[config.mk]
export PLATFORM = asap7
export DESIGN_NAME = nrisc_control_fsm_flat
export DESIGN_NICKNAME = d
export VERILOG_FILES = /design/src/rtl/nrisc_pkg.sv /design/src/rtl/nrisc_control_fsm_if.sv /design/src/rtl/nrisc_op_decode.sv /design/src/rtl/nrisc_control_fsm.sv /design/src/flat_wrapper.sv
export SDC_FILE = /design/constraint.sdc
export NUM_CORES = 1
export LEC_CHECK = 0
export BUFFER_PORTS_ARGS = -buffer_cell BUFx2_ASAP7_75t_R
export CELL_PAD_IN_SITES_DETAIL_PLACEMENT = 0
export CELL_PAD_IN_SITES_GLOBAL_PLACEMENT = 2
export CORE_ASPECT_RATIO = 1.2
export CORE_MARGIN = 1.2
export CORE_UTILIZATION = 30
export CORNER = BC
export DETAILED_ROUTE_END_ITERATION = 12
export GPL_TIMING_DRIVEN = 0
export PLACE_DENSITY_LB_ADDON = 0.1
export RECOVER_POWER = 100
export SLEW_MARGIN = 15
export SYNTH_ARGS = -nofsm -noshare
export SYNTH_HDL_FRONTEND = slang
export SYNTH_HIERARCHICAL = 1
export SYNTH_MINIMUM_KEEP_SIZE = 0
export SYNTH_SLANG_ARGS = --single-unit
[constraint.sdc]
# times in ps, capacitances in fF
create_clock -name clk -period 165 [get_ports clk]
set_input_delay 8.25 -clock clk [delete_from_list [all_inputs] [get_ports clk]]
set_output_delay 8.25 -clock clk [all_outputs]
set_load 1 [all_outputs]
[src/rtl/nrisc_pkg.sv]
// nrisc_pkg: shared definitions for the nRISC multicycle control unit.
//   - opcode encodings (IR[7:4])
//   - ULA_Control codes, pc_src and wb_src encodings
//   - FSM state enum and decoded instruction class
package nrisc_pkg;

    localparam logic [3:0] OP_ADD  = 4'b0000;
    localparam logic [3:0] OP_SUB  = 4'b0001;
    localparam logic [3:0] OP_SLT  = 4'b0010;
    localparam logic [3:0] OP_NOT  = 4'b0011;
    localparam logic [3:0] OP_LW   = 4'b0100;
    localparam logic [3:0] OP_SW   = 4'b0101;
    localparam logic [3:0] OP_BC   = 4'b0110;
    localparam logic [3:0] OP_J    = 4'b0111;
    localparam logic [3:0] OP_LI   = 4'b1000;
    localparam logic [3:0] OP_HALT = 4'b1111;

    localparam logic [1:0] ULA_ADD = 2'b00;
    localparam logic [1:0] ULA_SUB = 2'b01;
    localparam logic [1:0] ULA_SLT = 2'b10;
    localparam logic [1:0] ULA_NOT = 2'b11;

    localparam logic [1:0] PC_NEXT   = 2'b00;
    localparam logic [1:0] PC_BRANCH = 2'b01;
    localparam logic [1:0] PC_JUMP   = 2'b10;

    localparam logic [1:0] WB_ALU = 2'b00;
    localparam logic [1:0] WB_MEM = 2'b01;
    localparam logic [1:0] WB_IMM = 2'b10;

    typedef enum logic [3:0] {
        S_FETCH, S_DECODE, S_EXEC, S_ALU_WB, S_MEM, S_LW_WB,
        S_BRANCH, S_JUMP, S_LI_WB, S_HALT, S_NOP, S_TRAP
    } state_e;

    typedef enum logic [2:0] {
        CL_ALU, CL_MEM, CL_BC, CL_J, CL_LI, CL_HALT, CL_ILL
    } iclass_e;

    typedef struct packed {
        iclass_e    cls;
        logic [1:0] ula;
    } dec_t;

endpackage

[src/rtl/nrisc_control_fsm_if.sv]
// nrisc_control_fsm_if: control-unit <-> datapath/memory signal bundle.
//   master: the control FSM (drives enables, ULA_Control, flags)
//   slave : datapath side (drives opcode, ALU COND, memory ready)
interface nrisc_control_fsm_if #(parameter int OPCODE_W = 4);
    logic [OPCODE_W-1:0] opcode;
    logic                cond_in;
    logic                mem_ready;
    logic [1:0]          ula_control;
    logic                ula_src_b;
    logic                ir_write;
    logic                pc_write;
    logic [1:0]          pc_src;
    logic                reg_write;
    logic [1:0]          wb_src;
    logic                mem_read;
    logic                mem_write;
    logic                cond_flag;
    logic                halted;
    logic                illegal;

    modport master (
        input  opcode, cond_in, mem_ready,
        output ula_control, ula_src_b, ir_write, pc_write, pc_src, reg_write,
               wb_src, mem_read, mem_write, cond_flag, halted, illegal
    );

    modport slave (
        output opcode, cond_in, mem_ready,
        input  ula_control, ula_src_b, ir_write, pc_write, pc_src, reg_write,
               wb_src, mem_read, mem_write, cond_flag, halted, illegal
    );
endinterface

[src/rtl/nrisc_op_decode.sv]
// nrisc_op_decode: combinational opcode classifier.
//   opcode : IR[7:4]
//   dec    : instruction class + ULA_Control (low two opcode bits)
module nrisc_op_decode
    import nrisc_pkg::*;
#(
    parameter int OPCODE_W = 4
) (
    input  logic [OPCODE_W-1:0] opcode,
    output dec_t                dec
);

    always_comb begin
        dec.cls = CL_ILL;
        dec.ula = opcode[1:0];
        case (opcode)
            OP_ADD, OP_SUB, OP_SLT, OP_NOT: dec.cls = CL_ALU;
            OP_LW, OP_SW:                   dec.cls = CL_MEM;
            OP_BC:                          dec.cls = CL_BC;
            OP_J:                           dec.cls = CL_J;
            OP_LI:                          dec.cls = CL_LI;
            OP_HALT:                        dec.cls = CL_HALT;
            default:                        dec.cls = CL_ILL;
        endcase
    end

endmodule

[src/rtl/nrisc_control_fsm.sv]
// nrisc_control_fsm: multicycle control unit for the 8-bit nRISC core.
//   clk, rst_n : rising-edge clock, asynchronous active-low reset
//   bus        : nrisc_control_fsm_if.master (opcode/cond_in/mem_ready in,
//                ALU control, datapath enables, cond_flag, halted, illegal out)
// Build option: NRISC_ILLEGAL_TRAP_EN -- undefined opcodes trap to a halted
// state with illegal=1; otherwise they retire as a NOP (PC+1).
module nrisc_control_fsm
    import nrisc_pkg::*;
#(
    parameter int         OPCODE_W     = 4,
    parameter logic [1:0] RESET_PC_SRC = 2'b00
) (
    input  logic                clk,
    input  logic                rst_n,
    nrisc_control_fsm_if.master bus
);

    state_e state, state_nx;
    dec_t   dec;
    logic   cond_q;
    logic   is_slt;

    nrisc_op_decode #(.OPCODE_W(OPCODE_W)) u_dec (
        .opcode (bus.opcode),
        .dec    (dec)
    );

    assign is_slt = (dec.cls == CL_ALU) && (dec.ula == ULA_SLT);

    // State register and the SLT flag; the flag only moves on SLT in EXEC.
    always_ff @(posedge clk or negedge rst_n) begin
        if (!rst_n) begin
            state  <= S_FETCH;
            cond_q <= 1'b0;
        end else begin
            state <= state_nx;
            if (state == S_EXEC && is_slt)
                cond_q <= bus.cond_in;
        end
    end

    always_comb begin
        state_nx = state;
        case (state)
            S_FETCH:  if (bus.mem_ready) state_nx = S_DECODE;
            S_DECODE: begin
                case (dec.cls)
                    CL_ALU:  state_nx = S_EXEC;
                    CL_MEM:  state_nx = S_MEM;
                    CL_BC:   state_nx = S_BRANCH;
                    CL_J:    state_nx = S_JUMP;
                    CL_LI:   state_nx = S_LI_WB;
                    CL_HALT: state_nx = S_HALT;
`ifdef NRISC_ILLEGAL_TRAP_EN
                    default: state_nx = S_TRAP;
`else
                    default: state_nx = S_NOP;
`endif
                endcase
            end
            S_EXEC:   state_nx = is_slt ? S_FETCH : S_ALU_WB;
            S_MEM: begin
                if (bus.mem_ready)
                    state_nx = (bus.opcode == OP_LW) ? S_LW_WB : S_FETCH;
            end
            S_ALU_WB, S_LW_WB, S_BRANCH, S_JUMP, S_LI_WB, S_NOP:
                      state_nx = S_FETCH;
            S_HALT, S_TRAP: state_nx = state;
            default:  state_nx = S_FETCH;
        endcase
    end

    always_comb begin
        bus.ula_control = ULA_ADD;
        bus.ula_src_b   = 1'b0;
        bus.ir_write    = 1'b0;
        bus.pc_write    = 1'b0;
        bus.pc_src      = RESET_PC_SRC;
        bus.reg_write   = 1'b0;
        bus.wb_src      = WB_ALU;
        bus.mem_read    = 1'b0;
        bus.mem_write   = 1'b0;
        bus.halted      = 1'b0;
        bus.illegal     = 1'b0;
        case (state)
            S_FETCH: begin
                bus.mem_read = 1'b1;
                // Gated so an IR load cannot sneak through while reset is held.
                bus.ir_write = bus.mem_ready && rst_n;
            end
            S_EXEC: begin
                bus.ula_control = dec.ula;
                if (is_slt) begin
                    bus.pc_write = 1'b1;
                    bus.pc_src   = PC_NEXT;
                end
            end
            S_ALU_WB: begin
                bus.ula_control = dec.ula;
                bus.reg_write   = 1'b1;
                bus.wb_src      = WB_ALU;
                bus.pc_write    = 1'b1;
                bus.pc_src      = PC_NEXT;
            end
            S_MEM: begin
                bus.ula_src_b = 1'b1;
                if (bus.opcode == OP_LW) begin
                    bus.mem_read = 1'b1;
                end else begin
                    bus.mem_write = 1'b1;
                    if (bus.mem_ready) begin
                        bus.pc_write = 1'b1;
                        bus.pc_src   = PC_NEXT;
                    end
                end
            end
            S_LW_WB, S_LI_WB: begin
                bus.reg_write = 1'b1;
                bus.wb_src    = (state == S_LW_WB) ? WB_MEM : WB_IMM;
                bus.pc_write  = 1'b1;
                bus.pc_src    = PC_NEXT;
            end
            S_BRANCH: begin
                bus.pc_write = 1'b1;
                bus.pc_src   = cond_q ? PC_BRANCH : PC_NEXT;
            end
            S_JUMP: begin
                bus.pc_write = 1'b1;
                bus.pc_src   = PC_JUMP;
            end
            S_NOP: begin
                bus.pc_write = 1'b1;
                bus.pc_src   = PC_NEXT;
            end
            S_HALT: bus.halted = 1'b1;
            S_TRAP: begin
                bus.halted  = 1'b1;
                bus.illegal = 1'b1;
            end
            default: ;
        endcase
    end

    assign bus.cond_flag = cond_q;

endmodule

[src/flat_wrapper.sv]
// flat-port wrapper written by rule: the top's interface ports become plain ports
module nrisc_control_fsm_flat import nrisc_pkg::*;
#(
    parameter int         OPCODE_W     = 4,
    parameter logic [1:0] RESET_PC_SRC = 2'b00
)
  (clk, rst_n, bus_opcode, bus_cond_in, bus_mem_ready, bus_ula_control, bus_ula_src_b, bus_ir_write, bus_pc_write, bus_pc_src, bus_reg_write, bus_wb_src, bus_mem_read, bus_mem_write, bus_cond_flag, bus_halted, bus_illegal);
  nrisc_control_fsm_if #(.OPCODE_W(OPCODE_W)) bus_i ();
  input  logic clk;
  input  logic rst_n;
  input wire logic [$bits(bus_i.opcode)-1:0] bus_opcode;
  input wire logic [$bits(bus_i.cond_in)-1:0] bus_cond_in;
  input wire logic [$bits(bus_i.mem_ready)-1:0] bus_mem_ready;
  output wire logic [$bits(bus_i.ula_control)-1:0] bus_ula_control;
  output wire logic [$bits(bus_i.ula_src_b)-1:0] bus_ula_src_b;
  output wire logic [$bits(bus_i.ir_write)-1:0] bus_ir_write;
  output wire logic [$bits(bus_i.pc_write)-1:0] bus_pc_write;
  output wire logic [$bits(bus_i.pc_src)-1:0] bus_pc_src;
  output wire logic [$bits(bus_i.reg_write)-1:0] bus_reg_write;
  output wire logic [$bits(bus_i.wb_src)-1:0] bus_wb_src;
  output wire logic [$bits(bus_i.mem_read)-1:0] bus_mem_read;
  output wire logic [$bits(bus_i.mem_write)-1:0] bus_mem_write;
  output wire logic [$bits(bus_i.cond_flag)-1:0] bus_cond_flag;
  output wire logic [$bits(bus_i.halted)-1:0] bus_halted;
  output wire logic [$bits(bus_i.illegal)-1:0] bus_illegal;
  assign bus_i.opcode = bus_opcode;
  assign bus_i.cond_in = bus_cond_in;
  assign bus_i.mem_ready = bus_mem_ready;
  assign bus_ula_control = bus_i.ula_control;
  assign bus_ula_src_b = bus_i.ula_src_b;
  assign bus_ir_write = bus_i.ir_write;
  assign bus_pc_write = bus_i.pc_write;
  assign bus_pc_src = bus_i.pc_src;
  assign bus_reg_write = bus_i.reg_write;
  assign bus_wb_src = bus_i.wb_src;
  assign bus_mem_read = bus_i.mem_read;
  assign bus_mem_write = bus_i.mem_write;
  assign bus_cond_flag = bus_i.cond_flag;
  assign bus_halted = bus_i.halted;
  assign bus_illegal = bus_i.illegal;
  nrisc_control_fsm #(.OPCODE_W(OPCODE_W), .RESET_PC_SRC(RESET_PC_SRC)) u_core (.clk(clk), .rst_n(rst_n), .bus(bus_i));
endmodule
### Word level (Yosys, flattened, before mapping)

Memories as Yosys holds them, arrays and structs flattened.
Cells that the tools add are included.

| cells by class | value |
|---|---|
| bitwise gates (word level) | 1 |
| reductions and logical operators | 11 |
| muxes and demuxes | 24 |
| eq/ne operators | 20 |

Operator list:

| kind | count |
|---|---|
| $pmux 4 s6 | 1 |
| $eq 4x3->1 const B | 5 |
| $pmux 4 s5 | 1 |
| $eq 4x4->1 const B | 4 |
| $mux 1 | 12 |
| $eq 4x2->1 const B | 2 |
| $mux 2 | 4 |
| $mux 4 | 2 |
| $eq 3x2->1 const B | 2 |
| $eq 3x3->1 const B | 2 |
| $reduce_or 2->1 | 3 |
| $reduce_or 6->1 | 1 |
| $eq 4x1->1 const B | 1 |
| $logic_not 4->1 | 1 |
| $ne 2x2->1 const B | 2 |
| $pmux 2 s2 | 1 |
| $eq 3x1->1 const B | 1 |
| $logic_and 1x1->1 | 3 |
| $logic_not 3->1 | 1 |
| $mux 3 | 1 |
| $pmux 1 s3 | 1 |
| $reduce_and 3->1 | 1 |
| $reduce_or 3->1 | 1 |
| $eq 2x2->1 const B | 1 |
| other kinds (2) | 2 |

| storage, ports and cells | value |
|---|---|
| output and inout port bits | 15 |
| flip-flop bits (word level) | 5 |
| memories | 1 |
| ROM bits | 48 |
| input port bits | 8 |

Memory list:

| name | depth | width | read ports | clocked after Yosys merged registers in | write ports | RTL line | source |
|---|---|---|---|---|---|---|---|
| (name not given) | 16 | 3 | 1 | 0 | 0 | nrisc_op_decode.sv:16 | `case (opcode)` |

### Logic depth before layout (Yosys ltp)

An unclocked memory read counts as a cell.

| logic depth | value |
|---|---|
| depth after elaboration | 5 |
| mapped depth | 6 |
| gate-level depth less buffers | 6 |

### Cells and area by module

Netlist, hierarchy kept.

By module, submodules not included:

| module | cells each | area each (µm²) | instances | sequential area each (µm²) |
|---|---|---|---|---|
| nrisc_control_fsm | 71 | 8.369 | 1 | 1.895 |
| nrisc_op_decode | 11 | 1.021 | 1 | 0.000 |

### Worst setup path after synthesis

OpenSTA, ideal clock, no wires.

| path | value |
|---|---|
| kind | register -> register |
| start point | reg u_core.state[3] |
| end point | reg u_core.state[1] |
| data required time | 150.1 ps |
| cell stages (with the launch flop) | 5 |
| buffers on the path | 1 |
| library setup time | 14.9 ps |
| path slack | 15.3 ps |
| arrival | 134.8 ps |
| cell sequence | DFFASRHQNx1 > INVx1 > AND3x1 > BUFx3 > AO221x1 |

| between the ends | value |
|---|---|
| cells in the longest elaborated chain, start to end | 4 |
| elaborated cells on any way between the ends | 12 |

RTL lines:

| what | RTL line | source |
|---|---|---|
| start, declared | nrisc_control_fsm.sv:18 | `state_e state, state_nx;` |
| start signal, assigned | nrisc_control_fsm.sv:36 | `state <= state_nx;` |
| parallel branches: the longest is 4 deep, another holds $pmux 4 s5 | - |  |

Parallel ways; which one is timed is not known.
A chain may end at the register's enable or synchronous reset.

### Worst setup path in the final report

| path | value |
|---|---|
| start point | reg u_core.state[3] |
| end point | out bus_pc_write |

| between the ends | value |
|---|---|
| cells in the longest elaborated chain, start to end | 3 |
| elaborated cells on any way between the ends | 10 |

RTL lines:

| what | RTL line | source |
|---|---|---|
| $eq 4x4->1, or another cell as far along | nrisc_control_fsm.sv:85 | `case (state)` |
| $reduce_or 6->1 (no line) | - |  |
| $pmux 1 s3 * | nrisc_control_fsm.sv:85 |  |
| end, declared | flat_wrapper.sv:17 | `output wire logic [$bits(bus_i.pc_write)-1:0] bus_pc_write;` |

Every way passes the cells marked *; elsewhere a longest branch is shown, timed or not.

==> reports/metrics.cfg <==
[yosys]
synth_area_um2=9.390
synth_cell_types=29
synthSimpleGateAreaFrac_pct=41.93
synth_seq_cells=5
synth_comb_area_leader=simple AND/OR/NAND/NOR gates
syn_area_per_cell_um2=0.1145
synthTopCellsByArea=DFFASRHQNx1 20%, AND3x1 11%, AND2x2 5.6%
ys_warn_count=34
yosys.area.top_type_share_pct=20.19
synth_compound_area_share_pct=20.50
ys_seq_area_share_pct=20.19
syn_inst=82
synth_area_leader_cell=DFFASRHQNx1
synthXorXnorAreaFrac_pct=3.416
synth_fa_ha_area_share_pct=0

[clock_network]
cts_num_sinks=5
cts_buffers=3
cts_root_buffer=BUFx2
worstSkewPairLatency_ps=26
cts_tree=built
cts_buffer_depth=2
clk_pin_slew_worst_paths_ps=9
htreeDepth=1

[sta]
max_slew_margin_pct=87.07
worst_pin_slew_ps=41.37
final.setup.worst_slack_ps=-7.797
max_freq_mhz=5787
rsz0062_at_grt=true
setup_viol=3
hold_viol=0
setup_tns_ps=-15.03
period_minus_slack_ps=172.8
finalCritPeriodShare_pct=104.7
hold_ws_ps=2.247
fin_skew_ps=1.056
slew_viol_final=0

[pwr]
p_int_uw=352.2
p_switching_uw=230.8
p_per_area_nw_per_um2=41610
clockPowerShare_pct=8.6
ir_drop_uv=15520
leakagePower_uw=0.008746
p_seq_share_pct=14.3
p_comb_share_pct=77.0
netSwitchingFraction_pct=39.59

[routing]
wl_m4_um=11
wl_m2_um=90
wirelength_um=238
remaining_drc_errors=0
routedWlPerCell_um=1.400
vias_per_cell=5.471
firstDrtPassIters=2
wl_m3_um=119
num_vias=930
ant_nets=0
drt-initial-drc-count=7

[setup_path]
crit_path_top_delay_cell=DFFASRHQNx1
end_kind=output port
crit_buf_inv=2
worstSetupPathType=register to output port
crit_path_frequent_cell=BUFx3
cp_data_required_time_ps=157
cp-start-kind=register
cp.arrival_ps=165
crit_family=simple AND/OR/NAND/NOR gates
crit_fanout=4
max_stage_delay_ps=50
crit_chain=BUFx3 > AND3x4 > AND3x1 > OR3x1 > BUFx3

[die]
core_area_um2=29.83
ioPinCount=23
die_y_um=8.528
num_rows=22
dieArea_um2=64.02
initial_core_util_pct=31.48
die_w_um=7.507

[global_routing]
grt_max_degree=11
grt_pass1_wl_um=375
first_global_vias=871
overflow=0
grtUsageTotal_pct=4.599

[cells_and_area]
utilization_pct=46.97
synthToLayoutAreaGrowth_pct=49.22
design_area_um2=14.01
fin_nets=135
n_antenna_cell=0
drive_gt1_share_pct=54.76
fill_cells=195

[place]
gp_congestion=0.4569
port_buffers=22
dp_hpwl_um=180.4
dpl_cell_area_um2=12.45

[outcome]
failed_checks=negative setup slack
status=finished, violations left

[hold_path]
hold_class=primary input to async pin

[job]
maxCapViolCount=0

[repair_timing]
item                                    in CTS  in global routing
endpoints found under the hold margin        5                  0
gates resized for setup                      7                  3
endpoints found under the setup margin       5                  5
pin swaps                                    3                  3
hold buffers                                 2                  0
setup buffers                                8                  6
[final cells by class]
| class | instances | area, um^2 | share of cell area, % |
|---|---|---|---|
| Sequential cell | 5 | 1.895 | 13.53 |
| Tie cell | 5 | 0.2187 | 1.561 |
| Tap cell | 44 | 1.283 | 9.157 |
| Inverter | 11 | 0.6561 | 4.683 |
| Timing Repair Buffer | 38 | 3.033 | 21.64 |
| Multi-Input combinational cell | 58 | 6.124 | 43.70 |
| Buffer | 5 | 0.5103 | 3.642 |
| Clock buffer | 4 | 0.2916 | 2.081 |
[power groups by stage]
| stage | logic [uW] | registers (uW) | clock network, uW |
|---|---|---|---|
| finish | 449 | 83.6 | 50.3 |
| global route | 468 | 84.8 | 53.8 |
| CTS | 429 | 82.4 | 50.6 |
| detailed placement | 361 | 88.1 | 0 |
| global placement | 363 | 88.7 | 0 |
| floorplan | 279 | 85.7 | 0 |
[cell usage after synthesis (all sizes together)]
cell	count
AND2	8
AND3	13
AND4	4
AO21	5
AO221	1
AO31	1
AO32	4
AOI211	1
BUF	7
DFFASRHQN	5
INV	11
NAND2	1
NAND3	1
NOR2	6
OA21	1
OA211	2
OAI21	1
OR2	2
OR3	1
OR4	3
OR5	1
TIEHI	1
XOR2	2
[state kept, by name, summed over array words and instances (netlist names)]
register,count
u_core/bus.cond_flag,1
u_core/state,4
[metrics by stage]
step / setup WS [ps] / total power (uW) / cells
after CTS: -8.459 / 561.6 / 166
after global routing: -12.82 / 606.2 / 170
after global placement: -4.238 / 451.6 / 152
after floorplan: 15.27 / 364.7 / 86
after detailed placement: -4.897 / 449.1 / 152
final: -7.797 / 583.0 / 170
[worst paths after layout]
check | start | end | slack [ps] | depth (start not counted)
setup reg to reg | u_core/state[3] | u_core/state[2] | 0.1 | 5
min in group clk | bus_cond_in | u_core/bus.cond_flag | 5 | 3
hold reg to reg | u_core/bus.cond_flag | u_core/bus.cond_flag | 51 | 2
setup / recovery | u_core/state[3] | bus_pc_write | -8 | 5
max in group asynchronous | rst_n | u_core/state[1] | 151 | 3
hold / removal | rst_n | u_core/state[2] | 2 | 3
[tightest hold or removal path, delay by kind of cell]
family                 cells  cell delay, ps
buffers and inverters      3              41
[cell families (layout without fill, tap and decap cells)]
family / after synthesis / count (layout)
AO/OA/AOI/OAI: 16 / 16
XOR/XNOR: 2 / 2
buffers and inverters: 18 / 58
flip-flops: 5 / 5
other: 1 / 5
AND/OR/NAND/NOR: 40 / 40
[routing by layer]
layer / track usage (%) / share of wire (%) / up-vias
M1: - / - / 371
M2: 8.408 / 38 / 504
M3: 9.630 / 50 / 39
M4: 1.074 / 4.6 / 16
M5: 3.372 / 7.1 / 0
M6: 0 / 0 / 0
M7: 0 / 0 / -
[placed cells by master (no fill, tap or decap), types with 2 or more instances in the layout]
cell type / Yosys / final
BUFx2: 3 / 31
BUFx3: 1 / 13
AND3x1: 12 / 12
INVx1: 8 / 7
AND2x2: 6 / 7
NOR2x1: 6 / 6
DFFASRHQNx1: 5 / 5
TIEHIx1: 1 / 5
AND4x1: 4 / 4
AO32x1: 4 / 4
AO21x1: 4 / 4
BUFx6f: 3 / 3
OR4x1: 3 / 3
INVx2: 3 / 2
INVx6: 0 / 2
XOR2x2: 2 / 2
OA211x2: 2 / 2
OR2x2: 2 / 2
(Power assumes the default switching activity.)
